**src/rtl/wb_select_stage.sv**
```systemverilog
// wb_select_stage: registered write-back source selector with load-data
// alignment/extension and a valid/ready handshake on both sides.
module wb_select_stage #(
  parameter int W    = 32,
  parameter int NSRC = 4,
  parameter int RA   = 5,
  parameter int SW   = (NSRC > 1) ? $clog2(NSRC) : 1
) (
  input  logic            clk,
  input  logic            rst_n,
  input  logic            flush,
  input  logic            in_valid,
  output logic            in_ready,
  input  logic [SW-1:0]   wb_sel,
  input  logic [NSRC*W-1:0] src_data,
  input  logic [RA-1:0]   rd_addr,
  input  logic            reg_write,
  input  logic [1:0]      ld_size,
  input  logic            ld_unsigned,
  input  logic [1:0]      byte_off,
  output logic            out_valid,
  input  logic            out_ready,
  output logic [W-1:0]    data_write,
  output logic [RA-1:0]   wb_addr,
  output logic            wb_en,
  output logic            misalign,
  output logic [31:0]     wb_count
);

  logic          accept;
  logic          sel_ok;
  logic          is_load;
  logic [W-1:0]  sel;
  logic [W-1:0]  shifted;
  logic [W-1:0]  nx_data;
  logic          nx_mis;
  logic          nx_en;

  assign in_ready = !out_valid || out_ready;
  assign accept   = in_valid && in_ready && !flush;
  assign sel_ok   = (32'(wb_sel) < 32'(NSRC));
  assign is_load  = (wb_sel == SW'(1));
  assign shifted  = sel >> {byte_off, 3'b000};

  // Source mux: one-hot compare so an out-of-range index never slices past src_data.
  always_comb begin
    sel = {W{1'b0}};
    for (int k = 0; k < NSRC; k++) begin
      if (wb_sel == SW'(k)) begin
        sel = src_data[k*W +: W];
      end else begin
        sel = sel;
      end
    end
  end

  // Next write data, misalignment flag and qualified enable for the offered op.
  always_comb begin
    nx_data = {W{1'b0}};
    nx_mis  = 1'b0;
    if (!sel_ok) begin
      nx_data = {W{1'b0}};
      nx_mis  = 1'b0;
    end else if (is_load) begin
      case (ld_size)
        2'd0: begin
          nx_data = ld_unsigned ? {{(W-8){1'b0}}, shifted[7:0]}
                                : {{(W-8){shifted[7]}}, shifted[7:0]};
          nx_mis  = 1'b0;
        end
        2'd1: begin
          nx_data = ld_unsigned ? {{(W-16){1'b0}}, shifted[15:0]}
                                : {{(W-16){shifted[15]}}, shifted[15:0]};
          nx_mis  = byte_off[0];
        end
        default: begin
          // Word loads are never shifted; a nonzero offset only flags misalignment.
          nx_data = sel;
          nx_mis  = (byte_off != 2'd0);
        end
      endcase
    end else begin
      nx_data = sel;
      nx_mis  = 1'b0;
    end
    nx_en = reg_write && (rd_addr != {RA{1'b0}}) && !nx_mis && sel_ok;
  end

  // Output register: flush drops, accept loads, retire without accept only clears valid.
  always_ff @(posedge clk or negedge rst_n) begin
    if (!rst_n) begin
      out_valid  <= 1'b0;
      data_write <= {W{1'b0}};
      wb_addr    <= {RA{1'b0}};
      wb_en      <= 1'b0;
      misalign   <= 1'b0;
    end else if (flush) begin
      out_valid <= 1'b0;
      wb_en     <= 1'b0;
    end else if (accept) begin
      out_valid  <= 1'b1;
      data_write <= nx_data;
      wb_addr    <= rd_addr;
      wb_en      <= nx_en;
      misalign   <= nx_mis;
    end else if (out_valid && out_ready) begin
      out_valid <= 1'b0;
    end
  end

  // Completed-write counter; a held op dropped by flush does not count.
  always_ff @(posedge clk or negedge rst_n) begin
    if (!rst_n) begin
      wb_count <= 32'd0;
    end else if (out_valid && out_ready && wb_en && !flush) begin
      wb_count <= wb_count + 32'd1;
    end
  end

endmodule

```
**config.mk**
```make
export PLATFORM = ihp-sg13g2
export DESIGN_NAME = wb_select_stage
export DESIGN_NICKNAME = d
export VERILOG_FILES = /design/src/rtl/wb_select_stage.sv
export SDC_FILE = /design/constraint.sdc
export NUM_CORES = 1
export LEC_CHECK = 0
export BUFFER_PORTS_ARGS = -buffer_cell sg13g2_buf_4
export CORE_MARGIN = 17
export CORE_UTILIZATION = 50
export CTS_CLUSTER_SIZE = 6
export DETAILED_ROUTE_END_ITERATION = 6
export GPL_TIMING_DRIVEN = 0
export PLACE_DENSITY = 0.85
export SETUP_SLACK_MARGIN = 0.3
export SYNTH_ARGS = -nofsm -noshare
export SYNTH_HDL_FRONTEND = slang
export SYNTH_SLANG_ARGS = --single-unit
```
**constraint.sdc**
```tcl
create_clock -name clk -period 1.5 [get_ports clk]
set_input_delay 0.225 -clock clk [delete_from_list [all_inputs] [get_ports clk]]
set_output_delay 0.225 -clock clk [all_outputs]
set_load 0.02 [all_outputs]
```
**ihp-sg13g2_excerpts/config.mk**
```make
# From ihp-sg13g2/config.mk (excerpt)
# The design's config.mk overrides what is set with ?=.
export DONT_USE_CELLS += \
sg13g2_lgcp_1 \
sg13g2_sighold \
sg13g2_slgcp_1 \
sg13g2_dfrbp_2
export CORE_MARGIN ?= 17.5
export PLACE_DENSITY ?= 0.65
export MIN_ROUTING_LAYER    ?= Metal2
export MAX_ROUTING_LAYER    ?= Metal5
```
**ihp-sg13g2_excerpts/tech.lef**
```lef
# From ihp-sg13g2/lef/sg13g2_tech.lef (excerpt)
LAYER Metal1
  TYPE ROUTING ;
  DIRECTION HORIZONTAL ;
  PITCH 0.42 ;
  WIDTH 0.16 ;
END Metal1
LAYER Metal2
  TYPE ROUTING ;
  DIRECTION VERTICAL ;
  PITCH 0.48 ;
  WIDTH 0.20 ;
END Metal2
LAYER Metal3
  TYPE ROUTING ;
  DIRECTION HORIZONTAL ;
  PITCH 0.42 ;
  WIDTH 0.20 ;
END Metal3
LAYER Metal4
  TYPE ROUTING ;
  DIRECTION VERTICAL ;
  PITCH 0.48 ;
  WIDTH 0.20 ;
END Metal4
LAYER Metal5
  TYPE ROUTING ;
  DIRECTION HORIZONTAL ;
  PITCH 0.42 ;
  WIDTH 0.20 ;
END Metal5
# From ihp-sg13g2/lef/sg13g2_stdcell.lef (excerpt)
SITE CoreSite
  CLASS CORE ;
  SIZE 0.48 BY 3.78 ;
END CoreSite
```
**ihp-sg13g2_excerpts/setRC.tcl**
```tcl
# From ihp-sg13g2/setRC.tcl (excerpt)
# kohm/um and pF/um, for estimates until the routed wires are extracted.
set_layer_rc -layer Metal2 -resistance 2.53519E-03 -capacitance 1.69121E-04
set_layer_rc -layer Metal3 -resistance 1.54329E-03 -capacitance 1.82832E-04
set_layer_rc -layer Metal4 -resistance 6.31424E-04 -capacitance 1.66454E-04
set_layer_rc -layer Metal5 -resistance 6.84051E-04 -capacitance 8.57431E-05
set_wire_rc -signal -resistance 2.07259E-03 -capacitance 1.73072E-04
set_wire_rc -clock -resistance 2.48603E-03 -capacitance 1.44812E-04
```
**ihp-sg13g2_excerpts/cells.lib**
```liberty
/* Parts of the Liberty data used for synthesis and timing (excerpt, values as in the source).
   Cells: for some kinds of gate, the type with the most total area after synthesis of run 1. Some
   cells of the worst setup path after layout of run 1 are included. Some of that path's arcs have
   their delay table, with only the index points near the path's slews and loads. Where several
   tables fit an arc's edges, the slowest sets its delay; tables that set no delay on this path are
   left out. The other tables are samples, cut to their first index points. Other cells, attributes
   and tables are omitted. */
/* ihp-sg13g2/lib/sg13g2_stdcell_typ_1p20V_25C.lib */
library (sg13g2_stdcell_typ_1p20V_25C) {
  delay_model : table_lookup;
  capacitive_load_unit (1,pf);
  leakage_power_unit : "1pW";
  time_unit : "1ns";
  voltage_unit : "1V";
  nom_temperature : 25;
  nom_voltage : 1.2;
  operating_conditions (sg13g2_stdcell_typ_1p20V_25C) {
    process : 1;
    temperature : 25;
    voltage : 1.2;
  }
  power_lut_template (POWER_7x7ds1) {
    variable_1 : input_transition_time;
    variable_2 : total_output_net_capacitance;
  }
  lu_table_template (TIMING_DELAY_7x7ds1) {
    variable_1 : input_net_transition;
    variable_2 : total_output_net_capacitance;
  }
  power_lut_template (passive_POWER_7x1ds1) {
    variable_1 : input_transition_time;
  }
  cell (sg13g2_a22oi_1) {
    area : 10.8486;
    cell_leakage_power : 138.865;
    pin (Y) {
      direction : "output";
      function : "!((A1*A2)+(B1*B2))";
    }
    pin (A1) {
      direction : "input";
      capacitance : 0.00310361;
    }
    pin (A2) {
      direction : "input";
      capacitance : 0.00309569;
    }
    pin (B1) {
      direction : "input";
      capacitance : 0.00303787;
    }
    pin (B2) {
      direction : "input";
      capacitance : 0.00301539;
    }
  }
  cell (sg13g2_and4_2) {
    area : 16.3296;
    pin (X) {
      direction : "output";
      function : "(A*B*C*D)";
      timing () {
        related_pin : "A";
        timing_sense : positive_unate;
        timing_type : combinational;
        cell_rise (TIMING_DELAY_7x7ds1) {
          index_1 ("0.0186, 0.0966, 0.174");
          index_2 ("0.001, 0.0468, 0.078");
          values ( \
            "0.14227, 0.241777, 0.28901", \
            "0.174226, 0.273951, 0.321487", \
            "0.202519, 0.303009, 0.350588" \
          );
        }
      }
    }
    pin (A) {
      direction : "input";
      capacitance : 0.00237367;
    }
    pin (B) {
      direction : "input";
      capacitance : 0.00249258;
    }
    pin (C) {
      direction : "input";
      capacitance : 0.00249039;
    }
    pin (D) {
      direction : "input";
      capacitance : 0.0024971;
    }
  }
  cell (sg13g2_buf_8) {
    area : 23.5872;
    pin (X) {
      direction : "output";
      function : "A";
      timing () {
        related_pin : "A";
        timing_sense : positive_unate;
        timing_type : combinational;
        cell_rise (TIMING_DELAY_7x7ds1) {
          index_1 ("0.0186, 0.0966");
          index_2 ("0.001, 0.1872, 0.312");
          values ( \
            "0.0558704, 0.128711, 0.172578", \
            "0.0936785, 0.167695, 0.211413" \
          );
        }
      }
    }
    pin (A) {
      direction : "input";
      capacitance : 0.00856578;
    }
  }
  cell (sg13g2_dfrbpq_1) {
    area : 48.9888;
    cell_leakage_power : 510.516;
    pin (Q) {
      direction : "output";
      function : "IQ";
    }
    pin (CLK) {
      direction : "input";
      capacitance : 0.00276968;
      internal_power () {
        rise_power (passive_POWER_7x1ds1) {
          index_1 ("0.0186, 0.0966, 0.174");
          values ( \
            "0.0110468, 0.0106605, 0.0106869" \
          );
        }
      }
    }
    pin (D) {
      direction : "input";
      capacitance : 0.00141962;
    }
    pin (RESET_B) {
      direction : "input";
      capacitance : 0.00508666;
    }
    ff (IQ,IQN) {
      clear : "RESET_B'";
      clocked_on : "CLK";
      next_state : "D";
    }
  }
  cell (sg13g2_mux4_1) {
    area : 38.1024;
    cell_leakage_power : 464.975;
    pin (X) {
      direction : "output";
      function : "(A0*(!S0*!S1))+(A1*(S0*!S1))+(A2*(!S0*S1))+(A3*(S0*S1))";
      internal_power () {
        related_pin : "S1";
        rise_power (POWER_7x7ds1) {
          index_1 ("0.0186, 0.0966");
          index_2 ("0.001, 0.0234");
          values ( \
            "0.00743647, 0.00773567", \
            "0.00772987, 0.00809227" \
          );
        }
      }
    }
    pin (A0) {
      direction : "input";
      capacitance : 0.0027824;
    }
    pin (A1) {
      direction : "input";
      capacitance : 0.00275974;
    }
    pin (A2) {
      direction : "input";
      capacitance : 0.00278105;
    }
    pin (A3) {
      direction : "input";
      capacitance : 0.00284281;
    }
    pin (S0) {
      direction : "input";
      capacitance : 0.00824878;
    }
    pin (S1) {
      direction : "input";
      capacitance : 0.00501805;
    }
  }
  cell (sg13g2_nand3_1) {
    area : 9.072;
    pin (Y) {
      direction : "output";
      function : "!(A*B*C)";
      timing () {
        related_pin : "C";
        timing_sense : negative_unate;
        timing_type : combinational;
        cell_fall (TIMING_DELAY_7x7ds1) {
          index_1 ("0.0186, 0.0966");
          index_2 ("0.001, 0.0234");
          values ( \
            "0.0571511, 0.192513", \
            "0.0828929, 0.223763" \
          );
        }
      }
    }
    pin (A) {
      direction : "input";
      capacitance : 0.00287977;
    }
    pin (B) {
      direction : "input";
      capacitance : 0.00300949;
    }
    pin (C) {
      direction : "input";
      capacitance : 0.00297917;
    }
  }
  cell (sg13g2_xnor2_1) {
    area : 14.5152;
    cell_leakage_power : 194.767;
    pin (Y) {
      direction : "output";
      function : "!(A^B)";
      timing () {
        related_pin : "B";
        timing_sense : positive_unate;
        timing_type : combinational;
        when : "A";
        cell_fall (TIMING_DELAY_7x7ds1) {
          index_1 ("0.0186, 0.0966");
          index_2 ("0.001, 0.0234");
          values ( \
            "0.0719399, 0.16319", \
            "0.103958, 0.197621" \
          );
        }
      }
    }
    pin (A) {
      direction : "input";
      capacitance : 0.00562179;
    }
    pin (B) {
      direction : "input";
      capacitance : 0.00508831;
    }
  }
}
```
After elaboration in Yosys (flattened, before gate mapping)
Cells that the tools add are included.

storage, ports and cells
  output and inout bits = 73
  bits in registers = 72

operators by class
  equal/unequal tests = 4
  $add $sub $neg = 1
  bitwise gates (word level) = 1
  shift operators = 1
  muxes and demuxes = 15
  reductions and logical operators = 18

operator list
  operator               number
  $mux 32                7
  $pmux 32 s2            1
  $add 32x1->32 const B  1
  $shr 32x5->16          1
  $logic_and 1x1->1      7
  $mux 1                 6
  $reduce_bool 5->1      1
  $eq 2x1->1 const B     2
  $eq 2x2->1 const B     2
  $logic_not 2->1        2
  $reduce_bool 2->1      2
  $logic_not 1->1        3
  $reduce_bool 3->1      1
  $pmux 1 s2             1
  $reduce_and 2->1       1
  $logic_or 1x1->1       1
  $not 1->1              1

Depth between registers and ports, before layout
Gate-level depths: netlist of run 1.

  word-level depth = 9
  gate-level depth with buffers = 9
  gate-level depth less buffers = 5

Worst setup path after synthesis of run 1
Ideal clock, no wire load.

  path type = register to register
  from = register wb_count[14]
  to = register wb_count[31]
  buffers on the path = 1
  slack = 0.257 ns
  required time = 1.375 ns
  cell stages (with the launch flop) = 7
  arrival = 1.118 ns
  cell sequence = dfrbpq_1 > and4_1 > nand4_1 > or3_1 > buf_4 > nor4_2 > xor2_1

on the way
  word-level cells in the longest chain between the ends = 1

RTL lines
  item                    line  source
  start, declared         27    output logic [31:0] wb_count
  start signal, assigned  116   wb_count <= wb_count + 32'd1;
  $add 32x1->32           116

Every way passes these cells.
A chain may end at the register's enable or synchronous reset.

Worst setup path after layout of run 1
  from = register out_valid
  to = register wb_count[18]

on the way
  word-level cells in the longest chain between the ends = 3

RTL lines
  item                            line  source
  start, declared                 21    output logic out_valid,
  start signal, assigned          92    out_valid <= 1'b0;
  start signal, assigned          98    out_valid <= 1'b0;
  start signal, assigned          101   out_valid <= 1'b1;
  $logic_and 1x1->1 (3 in a row)  115   end else if (out_valid && out_ready && wb_en && !flush) begin

Every way passes these cells.

Use of the excerpt's cells after synthesis of run 1
instances and area
  library cell                   number  area (µm²)
  dfrbpq_1                       72      3527.2
  mux4_1                         36      1371.7
  xnor2_1                        24      348.4
  a22oi_1                        25      271.2
  nand3_1                        16      145.2
  buf_8                          3       70.8
  types not in the excerpt (31)  222     2534.7
  all cells                      398     8269.1

Cell delays on the worst setup path of the routed design of run 1
With extracted wires. A load is pins plus wire; the timer also models wire resistance, so a delay can differ from the table's value at that load.

launch
  path type = register to register
  clock arrival at the launching flip-flop = 0.3324 ns

arc by arc
  library cell  timing arc  transitions   input wire delay (ns)  slew at the input (ns)  load (pF)  arc delay (ns)
  dfrbpq_2      CLK to Q    rise to rise  0.0000                 0.0331                  0.0116     0.1910
  and2_2        B to X      rise to rise  0.0001                 0.0374                  0.0074     0.1054
  and4_1        D to X      rise to rise  0.0001                 0.0338                  0.0110     0.1820
  buf_8         A to X      rise to rise  0.0001                 0.0680                  0.0178     0.0864
  and4_2        A to X      rise to rise  0.0004                 0.0244                  0.0218     0.1895
  buf_8         A to X      rise to rise  0.0006                 0.0769                  0.0266     0.0942
  buf_16        A to X      rise to rise  0.0003                 0.0286                  0.0383     0.0681
  nand3_1       C to Y      rise to fall  0.0004                 0.0235                  0.0076     0.0985
  xnor2_1       B to Y      fall to fall  0.0001                 0.0952                  0.0022     0.1085

end of the path
  arrival = 1.4580 ns
  required time = 1.7187 ns
  slack = 0.2608 ns

==> results of run 1 <==
==> metal layers <==
| layer | wire length [microns] | GRT usage (%) | up-vias |
|---|---|---|---|
| Metal5 | 8 | 0 | - |
| Metal4 | 1250 | 0.502 | 2 |
| Metal3 | 11500 | 19.4 | 186 |
| Metal2 | 13000 | 31.8 | 2185 |
| Metal1 | - | - | 2232 |
==> worst paths after layout <==
| check | cells past startpoint | from | slack, ns | to |
|---|---|---|---|---|
| worst max-delay path | 8 | out_valid | 0.26 | wb_count[18] |
| worst max register to register | 8 | out_valid | 0.26 | wb_count[18] |
| worst min-delay path | 2 | flush | 0.03 | out_valid |
| worst min register to register | 1 | wb_count[31] | 0.29 | wb_count[31] |
| max in group asynchronous | 4 | rst_n | 0.63 | data_write[5] |
| min in group asynchronous | 2 | rst_n | 0.27 | data_write[3] |
==> power breakdown <==
part / internal (W) / switching (W)
sequential: 0.00284 / 0.0000885
combinational: 0.000690 / 0.000505
clock: 0.000872 / 0.000574
==> critical path, stage by stage (launching register included) <==
cell and delay, ns:
dfrbpq_2 0.19, and2_2 0.11, and4_1 0.18, buf_8 0.09
and4_2 0.19, buf_8 0.09, buf_16 0.07, nand3_1 0.10
xnor2_1 0.11
==> repair_timing <==
item,4_1_cts,5_1_grt
resized for setup,36,45
pin swaps,14,25
setup buffers,21,20
setup endpoints to repair,54,56
==> state kept, by name, indices dropped and copies added (netlist names) <==
signal	flops
data_write	32
misalign	1
out_valid	1
wb_addr	5
wb_count	32
wb_en	1
==> cell usage in the layout (no fill, tap or decap), drive strengths merged <==
cell	n
dfrbpq	72
nand4	9
or2	7
xor2	8
nand3	16
inv	17
a22oi	25
or3	3
a221oi	1
mux4	36
nand2	29
o21ai	11
nor2	23
mux2	23
and3	3
a21oi	10
nand2b	4
nand3b	3
xnor2	24
nor3	8
or4	8
a21o	8
and4	6
and2	3
nor2b	3
nor4	13
buf	345
==> area by class of cell <==
class | instances | area [sq um] | share of cell area [%]
inverter | 9 | 49.0 | 0.378
clock buffer | 24 | 443 | 3.42
sequential | 72 | 3540 | 27.4
clock inverter | 8 | 43.5 | 0.336
buffer | 33 | 526 | 4.06
timing repair buffer | 288 | 4010 | 31.0
multi-input combinational | 284 | 4340 | 33.5
==> cells by family (layout without fill, tap and decap cells) <==
logic type	count (synthesis)	count (layout)
buf+inv	42	362
flops	72	72
simple gates	138	138
compound gates	55	55
xor+xnor	32	32
mux	59	59
==> per-stage QoR <==
| stage | setup WS [ns] | power (W) | hold WS (ns) | cell area, sq um | setup TNS [ns] |
|---|---|---|---|---|---|
| after CTS | 0.283 | 0.00554 | 0.0213 | 12400 | 0 |
| after global placement | 0.131 | 0.00404 | 0.270 | 11400 | 0 |
| after floorplan | 0.291 | 0.00345 | 0.278 | 8290 | 0 |
| final | 0.261 | 0.00557 | 0.0294 | 12900 | 0 |
| after detailed placement | -0.571 | 0.00409 | 0.271 | 11600 | -12.16 |
| after global routing | 0.174 | 0.00576 | 0.000922 | 12900 | 0 |
==> results.md, run 1 <==
* Outcome: complete, but fails checks
* Violated checks: max-fanout violations
* Fraction of the mapped netlist area in simple logic gates at 17.0%
* Grt total ovfl at 0
* Sequential area share after synthesis at 42.7%
* Worst-Margin Slew at ~0.36 ns
* Clock Latency Late Sink at 0.34 ns
* Post-Synthesis Cell Area at ~8300 sq um
* Die ar. at 26,400 sq um
* Max Root-Sink Buffers at 2
* GP Congestion at ~0.65
* Largest family of logic cells by synthesized area: multiplexers
* DRC at 0
* Post-layout instance count excluding filler cells at 718
* Hold Crit Class: in -> reg
* Mux contribution to synthesized area at between 20 and 25%
* FP Rows at 33
* IO Port Bufs at roughly 210
* Syn avg cell area at slightly above 20 sq um
* Worst-path fanout max at 8
* Worst-path clk slew at 0.03 ns
* Mapped Nets at 544
* Initial antenna violation count at 0
* Layout cell share with drive strength beyond 1 at 45.4%
* Yosys top cell by area: dfrbpq_1
* Final Hold Viols at 0
* Die width at 163 microns
* DP HPWL at 20.5 mm
* Max VDD drop at 5.93 mV
* Post-CTS Hold Buffers at 0
* Cell Pwr Density at 430 nW/um^2
* CP endpoint kind: flip-flop
* Post-Synthesis Cells at 398
* Final Cycle Share at 82.6%
* H-tree depth at 4
* Complex-gate fraction of the synthesized area at ~7.0%
* Kind of critical path: reg -> reg
* TritonCTS clock tree: built
* Routed Wire Length at roughly 26 mm
* Largest net degree at the start of global routing at 17
* Synth top area share at 42.7%
* Final Util at between 80% and 90%
* Avg Vias per Cell at 6.41
* DRT iter0 DRCs at 343
* Total Routing Usage GR at between 10% and 20%
* Worst Path Required at between 1.5 and 2 ns
* Cell total after placement at 645
* Max-fanout violation count at 1
* Num Clock Sinks at 72
* LEAKAGE at 340 nW
* Worst-case clock skew at roughly 0.0054 ns
* DR vias at 4,605
* Highest clock rate at 0.807 GHz
* RSZ-0062 raised after global routing: true
* Startpoint Class: flip-flop
* Worst Path Arrival at 1.46 ns
* CTS root buf: buf_4
* Final setup viols at 0
* Area Overhead vs Synth at 56.6%
* Initial DRT Pass Iterations at 4
* Vias in the first global route at 4,656
* Core Area at around 16,000 sq um
* Layout Nets at 851
* N_diodes at 0
* Tap cells at 0
* WL/cell at 35.9 microns
* Yosys warns at 1
* Min Clock Period, post-route at 1.24 ns
* Fillers at 533
* Netlist cell types at 37
* Global-route wire length before repair at 36.0 mm
* Main flop type after synthesis: dfrbpq_1
* Xor and xnor area share after synthesis at under 10%
* Synth cell count leaders: 72 x dfrbpq_1, 36 x mux4_1, 25 x a22oi_1
* Max-slew headroom at a little under nine tenths
* MaxCap Viol Count at 0
* Count of final max-slew check failures at 0
* Total CTS buffers at 17
* Most area-consuming cells after synthesis: dfrbpq_1 43%, mux4_1 17%, mux2_1 5.0%, xnor2_1 4.2%, a22oi_1 3.3%
* Post-synthesis register bit count at 72
* ANT nets after route at 0
* Most common cell in the netlist: dfrbpq_1
* Top Ports at 219
* Initial core utilization at 51.7%
* Die span in y at about 160 microns
Power figures use the tool's default switching activity.
==> inputs of run 2 (changes only) <==
ABC_AREA = 1   (was unset)
CORE_UTILIZATION = 45   (was 50)
PLACE_DENSITY = 0.82   (was 0.85)
clock period = 1 ns   (was 1.5 ns; I/O delays follow)
==> run 2 against run 1 <==
The flow now stops in global routing (5_1_grt). Synthesized cell count is 48% higher. Area after synthesis is 3.2% lower.
==> results.md, run 2 <==
* Initial antenna violation count at 0
* Initial core utilization at 46.8% (-4.9 points)
* H-tree depth at 4 (unchanged)
* Outcome: aborted with a tool error
* Most common cell in the netlist: nand2_1
* Yosys warns at 1 (unchanged)
* Synth cell count leaders: 100 x nand2_1, 72 x dfrbpq_1, 63 x nor2_1
* Mapped Nets at 734 (+35%)
* Post-Synthesis Cells at 588 (+48%)
* Max Root-Sink Buffers at 2 (unchanged)
* Post-Synthesis Cell Area at 8000 sq um (-3.2%)
* Yosys top cell by area: dfrbpq_1
* Failed at: global routing (5_1_grt)
* Largest net degree at the start of global routing at 17
* Worst ep type: register input
* Synth top area share at 44.1% (+1.4 points)
* Most area-consuming cells after synthesis: dfrbpq_1 44%, nand2_1 9.1%, a22oi_1 8.0%, a21oi_1 6.9%, nor2_1 5.7%
* Post-GRT worst EP: wb_count[4]$_DFFE_PN0P_/D
* IO Port Bufs at 215 (+1.4%)
* Total CTS buffers at 17 (unchanged)
* Netlist cell types at 28 (-24%)
* CTS root buf: buf_4
* Num Clock Sinks at 72 (unchanged)
* Post-synthesis register bit count at 72 (unchanged)
* Die span in y at 167 microns (+2.9%)
* Die width at 167 microns (+2.9%)
* GP Congestion at 0.626 (-3.7%)
* FP Rows at 34 (+3.0%)
* Top Ports at 219 (unchanged)
* Cell total after placement at 844 (+31%)
* Main flop type after synthesis: dfrbpq_1
* Syn avg cell area at 13.6 sq um (-34%)
* DP HPWL at 21.9 mm (+6.9%)
* Stop err: [ERROR DPL-0033] detailed placement checks failed during check placement.
* Sequential area share after synthesis at 44.1% (+1.4 points)
## run 2: what timing repair did
| item | 4_1_cts |
|---|---|
| resized for setup | 291 |
| hold endpoints to repair | 3 |
| setup buffers | 150 |
| setup endpoints to repair | 156 |
| pin swaps | 61 |
| hold buffers | 4 |
## run 2: through the flow
step           cell area [sq um]  worst slack, ns  utilization [%]  hold WS [ns]  TNS [ns]
2_1_floorplan               8530           -0.520                -         0.203    -11.10
3_3_place_gp               11600           -0.716             68.2         0.275    -23.48
3_5_place_dp               11900           -0.905             69.9         0.282    -39.91
4_1_cts                    15400           -0.432             90.4       0.00239    -12.92
## run 2: logic make-up after synthesis
| logic type | after synthesis | synth area share, % |
|---|---|---|
| and+or+nand+nor | 244 | 24.8 |
| buffers and inverters | 89 | 6.92 |
| AOI/OAI and AO/OA | 157 | 19.2 |
| muxes | 6 | 1.36 |
| xor gates and xnor gates | 20 | 3.63 |
| DFF | 72 | 44.1 |
==> inputs of run 3 (changes only) <==
CORE_UTILIZATION = 40   (was 45)
CTS_CLUSTER_SIZE = unset   (was 6)
PLACE_DENSITY = unset   (was 0.82)
PLACE_DENSITY_LB_ADDON = 0.15   (was unset)
SETUP_SLACK_MARGIN = unset   (was 0.3)
clock period = 1.3 ns   (was 1 ns; I/O delays follow)
==> run 3 against run 2 <==
The flow now finishes, with violations (max-fanout violations, negative setup slack). Synthesized cell count unchanged. Area after synthesis unchanged.
==> results.md, run 3 <==
* Outcome: complete, but fails checks
* Violated checks: max-fanout violations, negative setup slack
* Count of final max-slew check failures at 0
* Layout Nets at 1,089
* Die width at 175 microns (+4.8%)
* Complex-gate fraction of the synthesized area at 19.2% (unchanged)
* Final Cycle Share at 117%
* Initial DRT Pass Iterations at 4
* Total CTS buffers at 17 (unchanged)
* Metal4 usage at less than 1%
* N_diodes at 0
* Worst-path fanout max at 4
* Synth top area share at 44.1% (unchanged)
* Hold Crit Class: in -> reg
* Xor and xnor area share after synthesis at 3.63% (unchanged)
* Initial antenna violation count at 0
* Yosys top cell by area: dfrbpq_1
* Fraction of the mapped netlist area in simple logic gates at 24.8% (unchanged)
* Avg Vias per Cell at between 5 and 6
* LEAKAGE at 489 nW
* Setup WS post-layout at -0.216 ns
* Mux contribution to synthesized area at 1.36% (unchanged)
* DRC at 0
* Post-layout instance area at 13,400 sq um
* Kind of critical path: reg -> reg
* Tap cells at 0
* Gr busiest metal: Metal2
* IO Port Bufs at 215 (unchanged)
* DP HPWL at 21.3 mm (-2.8%)
* Commonest non-fill, non-tap cell in the layout: buf_4
* Max-fanout violation count at 1
* Die ar. at 30,800 sq um
* Mapped Nets at 734 (unchanged)
* Vias in the first global route at 5,684
* GP Congestion at 0.615 (-1.8%)
* Worst-case clock skew at 0.00800 ns
* TritonCTS clock tree: built
* Hold Slack at 0.0627 ns
* RSZ-0062 raised after global routing: true
* Area Overhead vs Synth at 67.4%
* Worst Path Arrival at 1.68 ns
* Post-CTS Hold Buffers at 0 (-4)
* Placed Area at 11,500 sq um (-3.4%)
* CTS root buf: buf_8
* Routed Wire Length at 27.5 mm
* Post-Synthesis Cells at 588 (unchanged)
* Yosys warns at 1 (unchanged)
* Max-slew headroom at 90.0%
* Max VDD drop at roughly 12 mV
* Most area-consuming cells after synthesis: dfrbpq_1 44%, nand2_1 9.1%, a22oi_1 8.0%, a21oi_1 6.9%, nor2_1 5.7%
* Highest clock rate at approximately 0.66 GHz
* Syn avg cell area at 13.6 sq um (unchanged)
* Most common cell in the netlist: nand2_1
* Top Ports at 219 (unchanged)
* Netlist cell types at 28 (unchanged)
* Largest family of logic cells by synthesized area: simple AND/OR/NAND/NOR gates
* GR Util Metal3 at 17.9%
* Sequential area share after synthesis at 44.1% (unchanged)
* Min Clock Period, post-route at approximately 1.5 ns
* H-tree depth at 4 (unchanged)
* Max Root-Sink Buffers at 2 (unchanged)
* ANT nets after route at 0
* FF/Latch Area at 3570 sq um
* Final Hold Viols at 0
* Num Clock Sinks at 72 (unchanged)
* Fillers at 936
* CP endpoint kind: flip-flop
* Synth cell count leaders: 100 x nand2_1, 72 x dfrbpq_1, 63 x nor2_1
* Grt total ovfl at 0
* Die span in y at 175 microns (+4.8%)
* Area of the multi-input gates at between 4000 and 5000 sq um
* Worst Path Required at 1.47 ns
* Total power at 0.00746 W
* Final setup viols at 19
* Layout cell share with drive strength beyond 1 at a little under two fifths
* Post-synthesis register bit count at 72 (unchanged)
* Worst reg2reg path depth at 11
* Core Area at 19,200 sq um
* Worst-path clk slew at around 0.03 ns
* Largest regs: data_write: 32 flops, wb_count: 32 flops, wb_addr: 5 flops
* Cell Pwr Density at 557 nW/um^2
* Metal2 Resource Use GR at 30.1%
* Min-Delay Path Depth at 2
* MaxCap Viol Count at 0
* Initial core utilization at 41.7% (-5.2 points)
* Clock Latency Late Sink at 0.29 ns
* DR vias at 5,610
* Largest net degree at the start of global routing at 17
* WL/cell at 28.8 microns
* Commonest cells after routing, fill and taps aside: 223 x buf_4, 110 x buf_1, 89 x nand2_1
* Startpoint Class: flip-flop
* DRT iter0 DRCs at 299
* FP Rows at 36 (+5.9%)
* Worst-Margin Slew at 0.251 ns
* Total Routing Usage GR at about an eighth
* Post-Synthesis Cell Area at 8000 sq um (unchanged)
* Global-route wire length before repair at 40.6 mm
* Main flop type after synthesis: dfrbpq_1
run 3: kinds of logic after synthesis:
group / count (synthesis)
AO/OA/AOI/OAI: 157
XOR/XNOR: 20
buffers and inverters: 89
flip-flops: 72
multiplexers: 6
AND/OR/NAND/NOR: 244
run 3: cell type report:
class	instances	area share (%)
timing repair buffer	337	31.7
multi-input combinational	427	30.5
sequential	72	26.6
clock buffer	23	5.92
inverter	56	2.48
buffer	32	2.44
clock inverter	8	0.325
run 3: critical path, stage by stage (launching register included):
cell      delay, ns
dfrbpq_2       0.19
nand2_2        0.05
nor2_2         0.08
nand4_1        0.17
buf_1          0.11
nor2b_2        0.07
nand2_2        0.08
nor2b_2        0.06
nand4_1        0.17
nor2_2         0.14
nand4_1        0.13
xnor2_1        0.12
run 3: metal layers:
metal | routed length, microns | share of wire (%) | vias to the layer above
Metal5 | 24 | 0.087 | -
Metal4 | 1320 | 4.8 | 6
Metal3 | 11800 | 43 | 206
Metal2 | 14300 | 52 | 2637
Metal1 | - | - | 2761
run 3: path summary, 6_finish.rpt:
path	startpoint	endpoint	slack [ns]
min in group asynchronous	rst_n	data_write[13]	0.28
setup reg to reg	wb_en	wb_count[20]	-0.22
hold / removal	flush	out_valid	0.06
hold reg to reg	wb_count[20]	wb_count[20]	0.29
max in group asynchronous	rst_n	wb_count[14]	0.25
setup / recovery	wb_en	wb_count[20]	-0.22
run 3: stage by stage:
stage | setup WS, ns | TNS, ns | util [%] | instances
3_3_place_gp | -0.504 | -12.40 | 58.5 | 803
2_1_floorplan | -0.220 | -1.14 | - | 588
4_1_cts | -0.129 | -1.11 | 67.3 | 928
3_5_place_dp | -0.676 | -20.57 | 60.1 | 845
5_1_grt | -0.355 | -5.10 | 69.8 | 955
6_report | -0.216 | -2.30 | 69.8 | 955
run 3: what timing repair did:
action,in CTS,in global routing
setup endpoints to repair,46,59
resized for setup,48,62
pin swaps,17,35
gates cloned,0,0
setup buffers,63,41
run 3: where the power goes:
group	total, W	switching [W]	internal [W]
Sequential	0.00336	0.0000950	0.00327
Combinational	0.00140	0.000684	0.000711
Clock	0.00270	0.000791	0.00191
==> inputs of run 4 (changes only) <==
--- a/config.mk
+++ b/config.mk
@@ -10,4 +10,5 @@
 export CORE_MARGIN = 17
 export CORE_UTILIZATION = 40
+export CTS_BUF_LIST = sg13g2_buf_16
 export DETAILED_ROUTE_END_ITERATION = 6
 export GPL_TIMING_DRIVEN = 0
==> constraint.sdc (replaced) <==
create_clock -name clk -period 1.3 [get_ports clk]
set_input_delay 0.26 -clock clk [delete_from_list [all_inputs] [get_ports clk]]
set_output_delay 0.26 -clock clk [all_outputs]
set_load 0.02 [all_outputs]
==> run 4 against run 3 <==
The run still ends with max-fanout violations, negative setup slack unresolved. Total power is 2.4% higher. Non-clock buffer count is 54 higher. First-iteration DRC count is 17% higher. Clock skew is 0.011 ns higher. Sequential power hardly changed. Die area stayed put. Routed wire length is 6.6% higher. Largest power group unchanged. Highest routed layer unchanged.
==> results.md, run 4 (synthesized netlist as in run 3, its figures left out) <==
* Vias in the first global route at 5,745 (+1.1%)
* Initial DRT Pass Iterations at 4 (unchanged)
* Count of final max-slew check failures at 0 (unchanged)
* Worst-path clk slew at 0.02 ns (about the same)
* Layout Nets at 1,143 (+5.0%)
* Metal4 WL at 1.89 mm (+44%)
* Final Cycle Share at 127% (+11 points)
* Max-fanout violation count at 1 (unchanged)
* LEAKAGE at 458 nW (-6.4%)
* Initial antenna violation count at 0 (unchanged)
* Num Clock Sinks at 72 (unchanged)
* ANT nets after route at 0 (unchanged)
* Die width at 175 microns (unchanged)
* Commonest cells after routing, fill and taps aside: 219 x buf_4, 149 x buf_1, 80 x nand2_1
* CTS root buf: buf_16
* Core Area at 19,200 sq um (unchanged)
* Initial core utilization at 41.7% (unchanged)
* Largest net degree at the start of global routing at 17 (unchanged)
* Gate power share at 20.1% (+1.4 points)
* Max-slew headroom at 90.1% (about the same)
* Hold Crit Class: in -> reg
* Worst Path Required at 1.40 ns (-0.07 ns)
* Die ar. at 30,800 sq um (unchanged)
* Commonest non-fill, non-tap cell in the layout: buf_4
* Worst-case clock skew at 0.0189 ns (+0.0109 ns)
* Violated checks: max-fanout violations, negative setup slack
* Area Overhead vs Synth at 79.9%
* Metal3 wire len at 12.1 mm (+2.4%)
* Top Ports at 219 (unchanged)
* Final Util at 75.0% (+5.2 points)
* DR top layer: Metal5
* CP endpoint kind: flip-flop
* Sequential share of power at 44.1% (-1.0 points)
* Worst-path fanout max at 4 (unchanged)
* Final setup viols at 38 (+19)
* H-tree depth at 4 (unchanged)
* Max Root-Sink Buffers at 2 (unchanged)
* FP Rows at 36 (unchanged)
* TritonCTS clock tree: built
* Min Clock Period, post-route at 1.66 ns (+0.140 ns)
* Startpoint Class: flip-flop
* Tap cells at 0 (unchanged)
* GP Congestion at 0.625 (+1.7%)
* P_int at 0.00599 W (+1.7%)
* Worst Path Arrival at 1.76 ns (+0.08 ns)
* Max VDD drop at 14.6 mV (+24%)
* IO Port Bufs at 215 (unchanged)
* Kind of critical path: reg -> reg
* Total Routing Usage GR at 12.3% (+0.62 points)
* DRC at 0 (unchanged)
* Largest regs: data_write: 32 flops, wb_count: 32 flops, wb_addr: 5 flops
* Worst-Margin Slew at 0.249 ns (-0.00209 ns)
* Cell Pwr Density at 530 nW/um^2 (-4.7%)
* N_diodes at 0 (unchanged)
* FF-to-FF setup slack at -0.36 ns (-0.14 ns)
* Die span in y at 175 microns (unchanged)
* Avg Vias per Cell at 5.84 (-0.57%)
* P_sw at 0.00165 W (+4.9%)
* Fillers at 814 (-13%)
* MaxCap Viol Count at 0 (unchanged)
* Highest clock rate at 0.604 GHz (-8.4%)
* Clock power frac at 35.7% (-0.5 points)
* DP HPWL at 20.8 mm (-2.0%)
* Clock Latency Late Sink at 0.22 ns (-0.07 ns)
* Outcome: complete, but fails checks
* Post-layout instance count excluding filler cells at 1,010 (+5.8%)
* Grt total ovfl at 0 (unchanged)
* Global-route wire length before repair at 42.4 mm (+4.4%)
* DR vias at 5,899 (+5.2%)
* Layout cell share with drive strength beyond 1 at 39.8% (+1.5 points)
* Setup WS post-layout at -0.356 ns (-0.140 ns)
* DRT iter0 DRCs at 351 (+17%)
* WL/cell at 29.0 microns (+0.83%)
* Routed Wire Length at 29.3 mm (+6.6%)
* Sw Share at 21.6% (+0.51 points)
* Final Hold Viols at 0 (unchanged)
* RSZ-0062 raised after global routing: true
* Total CTS buffers at 17 (unchanged)
* Metal2 wire length at 15.3 mm (+6.9%)
* Cell total after placement at 846 (+0.12%)
[run 4: cell count changes in the layout (fill, tap and decap cells not counted), sizes merged]
cell / change
inv: +7
buf: +48
[run 4: layout make-up]
type	count	area (sq um)	area share, %
plain buffers	32	508	3.53
clock buffers	17	771	5.36
clock inverters	15	81.6	0.567
inverters	56	379	2.63
multi-input cells	427	4180	29.0
flip-flops and latches	72	3560	24.7
repair buffers	391	4920	34.2
[run 4: stage by stage]
step / worst slack [ns] / hold WS [ns] / instance area [sq um] / setup TNS, ns / power, W
CTS: -0.197 / 0.186 / 13700 / -2.69 / 0.00751
floorplan: -0.245 / 0.306 / 8200 / -1.65 / 0.00391
finish: -0.356 / 0.209 / 14400 / -5.81 / 0.00764
global placement: -0.529 / 0.285 / 11300 / -15.02 / 0.00462
detailed placement: -0.693 / 0.289 / 11600 / -25.72 / 0.00466
global route: -0.461 / 0.179 / 14400 / -9.80 / 0.00789
[run 4: worst paths after layout]
kind,to,cells past startpoint,start
setup / recovery,wb_count[12],13,wb_en
hold / removal,out_valid,2,flush
setup reg to reg,wb_count[12],13,wb_en
hold reg to reg,wb_count[19],1,wb_count[19]
max in group asynchronous,wb_addr[3],5,rst_n
min in group asynchronous,data_write[5],2,rst_n
[run 4: power groups by stage]
stage	clock [W]	combinational [W]	sequential, W
floorplan	0	0.000414	0.00350
global placement	0	0.00124	0.00338
detailed placement	0	0.00128	0.00338
CTS	0.00273	0.00142	0.00336
global route	0.00286	0.00165	0.00338
finish	0.00273	0.00154	0.00337
[run 4: metal layers]
| metal | global-route usage [%] | vias to the layer above |
|---|---|---|
| Metal1 | - | 2866 |
| Metal2 | 32.4 | 2757 |
| Metal3 | 18.1 | 274 |
| Metal4 | 0.643 | 2 |
| Metal5 | 0 | - |
[run 4: critical path, cell delays in order (launching register included)]
cell,delay [ns]
dfrbpq_2,0.19
nand2_2,0.07
nor2_2,0.11
buf_1,0.11
nand4_1,0.13
nor2b_1,0.14
nand2_2,0.09
nor2b_2,0.07
buf_2,0.11
buf_8,0.08
nand2_2,0.06
nor2b_2,0.10
nand3_1,0.16
nor2b_2,0.13
[run 4: what timing repair did]
action                     in CTS  in global routing
hold endpoints to repair        0                  0
hold buffers                    0                  0
gates cloned                    0                  0
pin swaps                      31                 50
setup buffers                 118                 60
setup endpoints to repair      52                 64
resized for setup              90                100
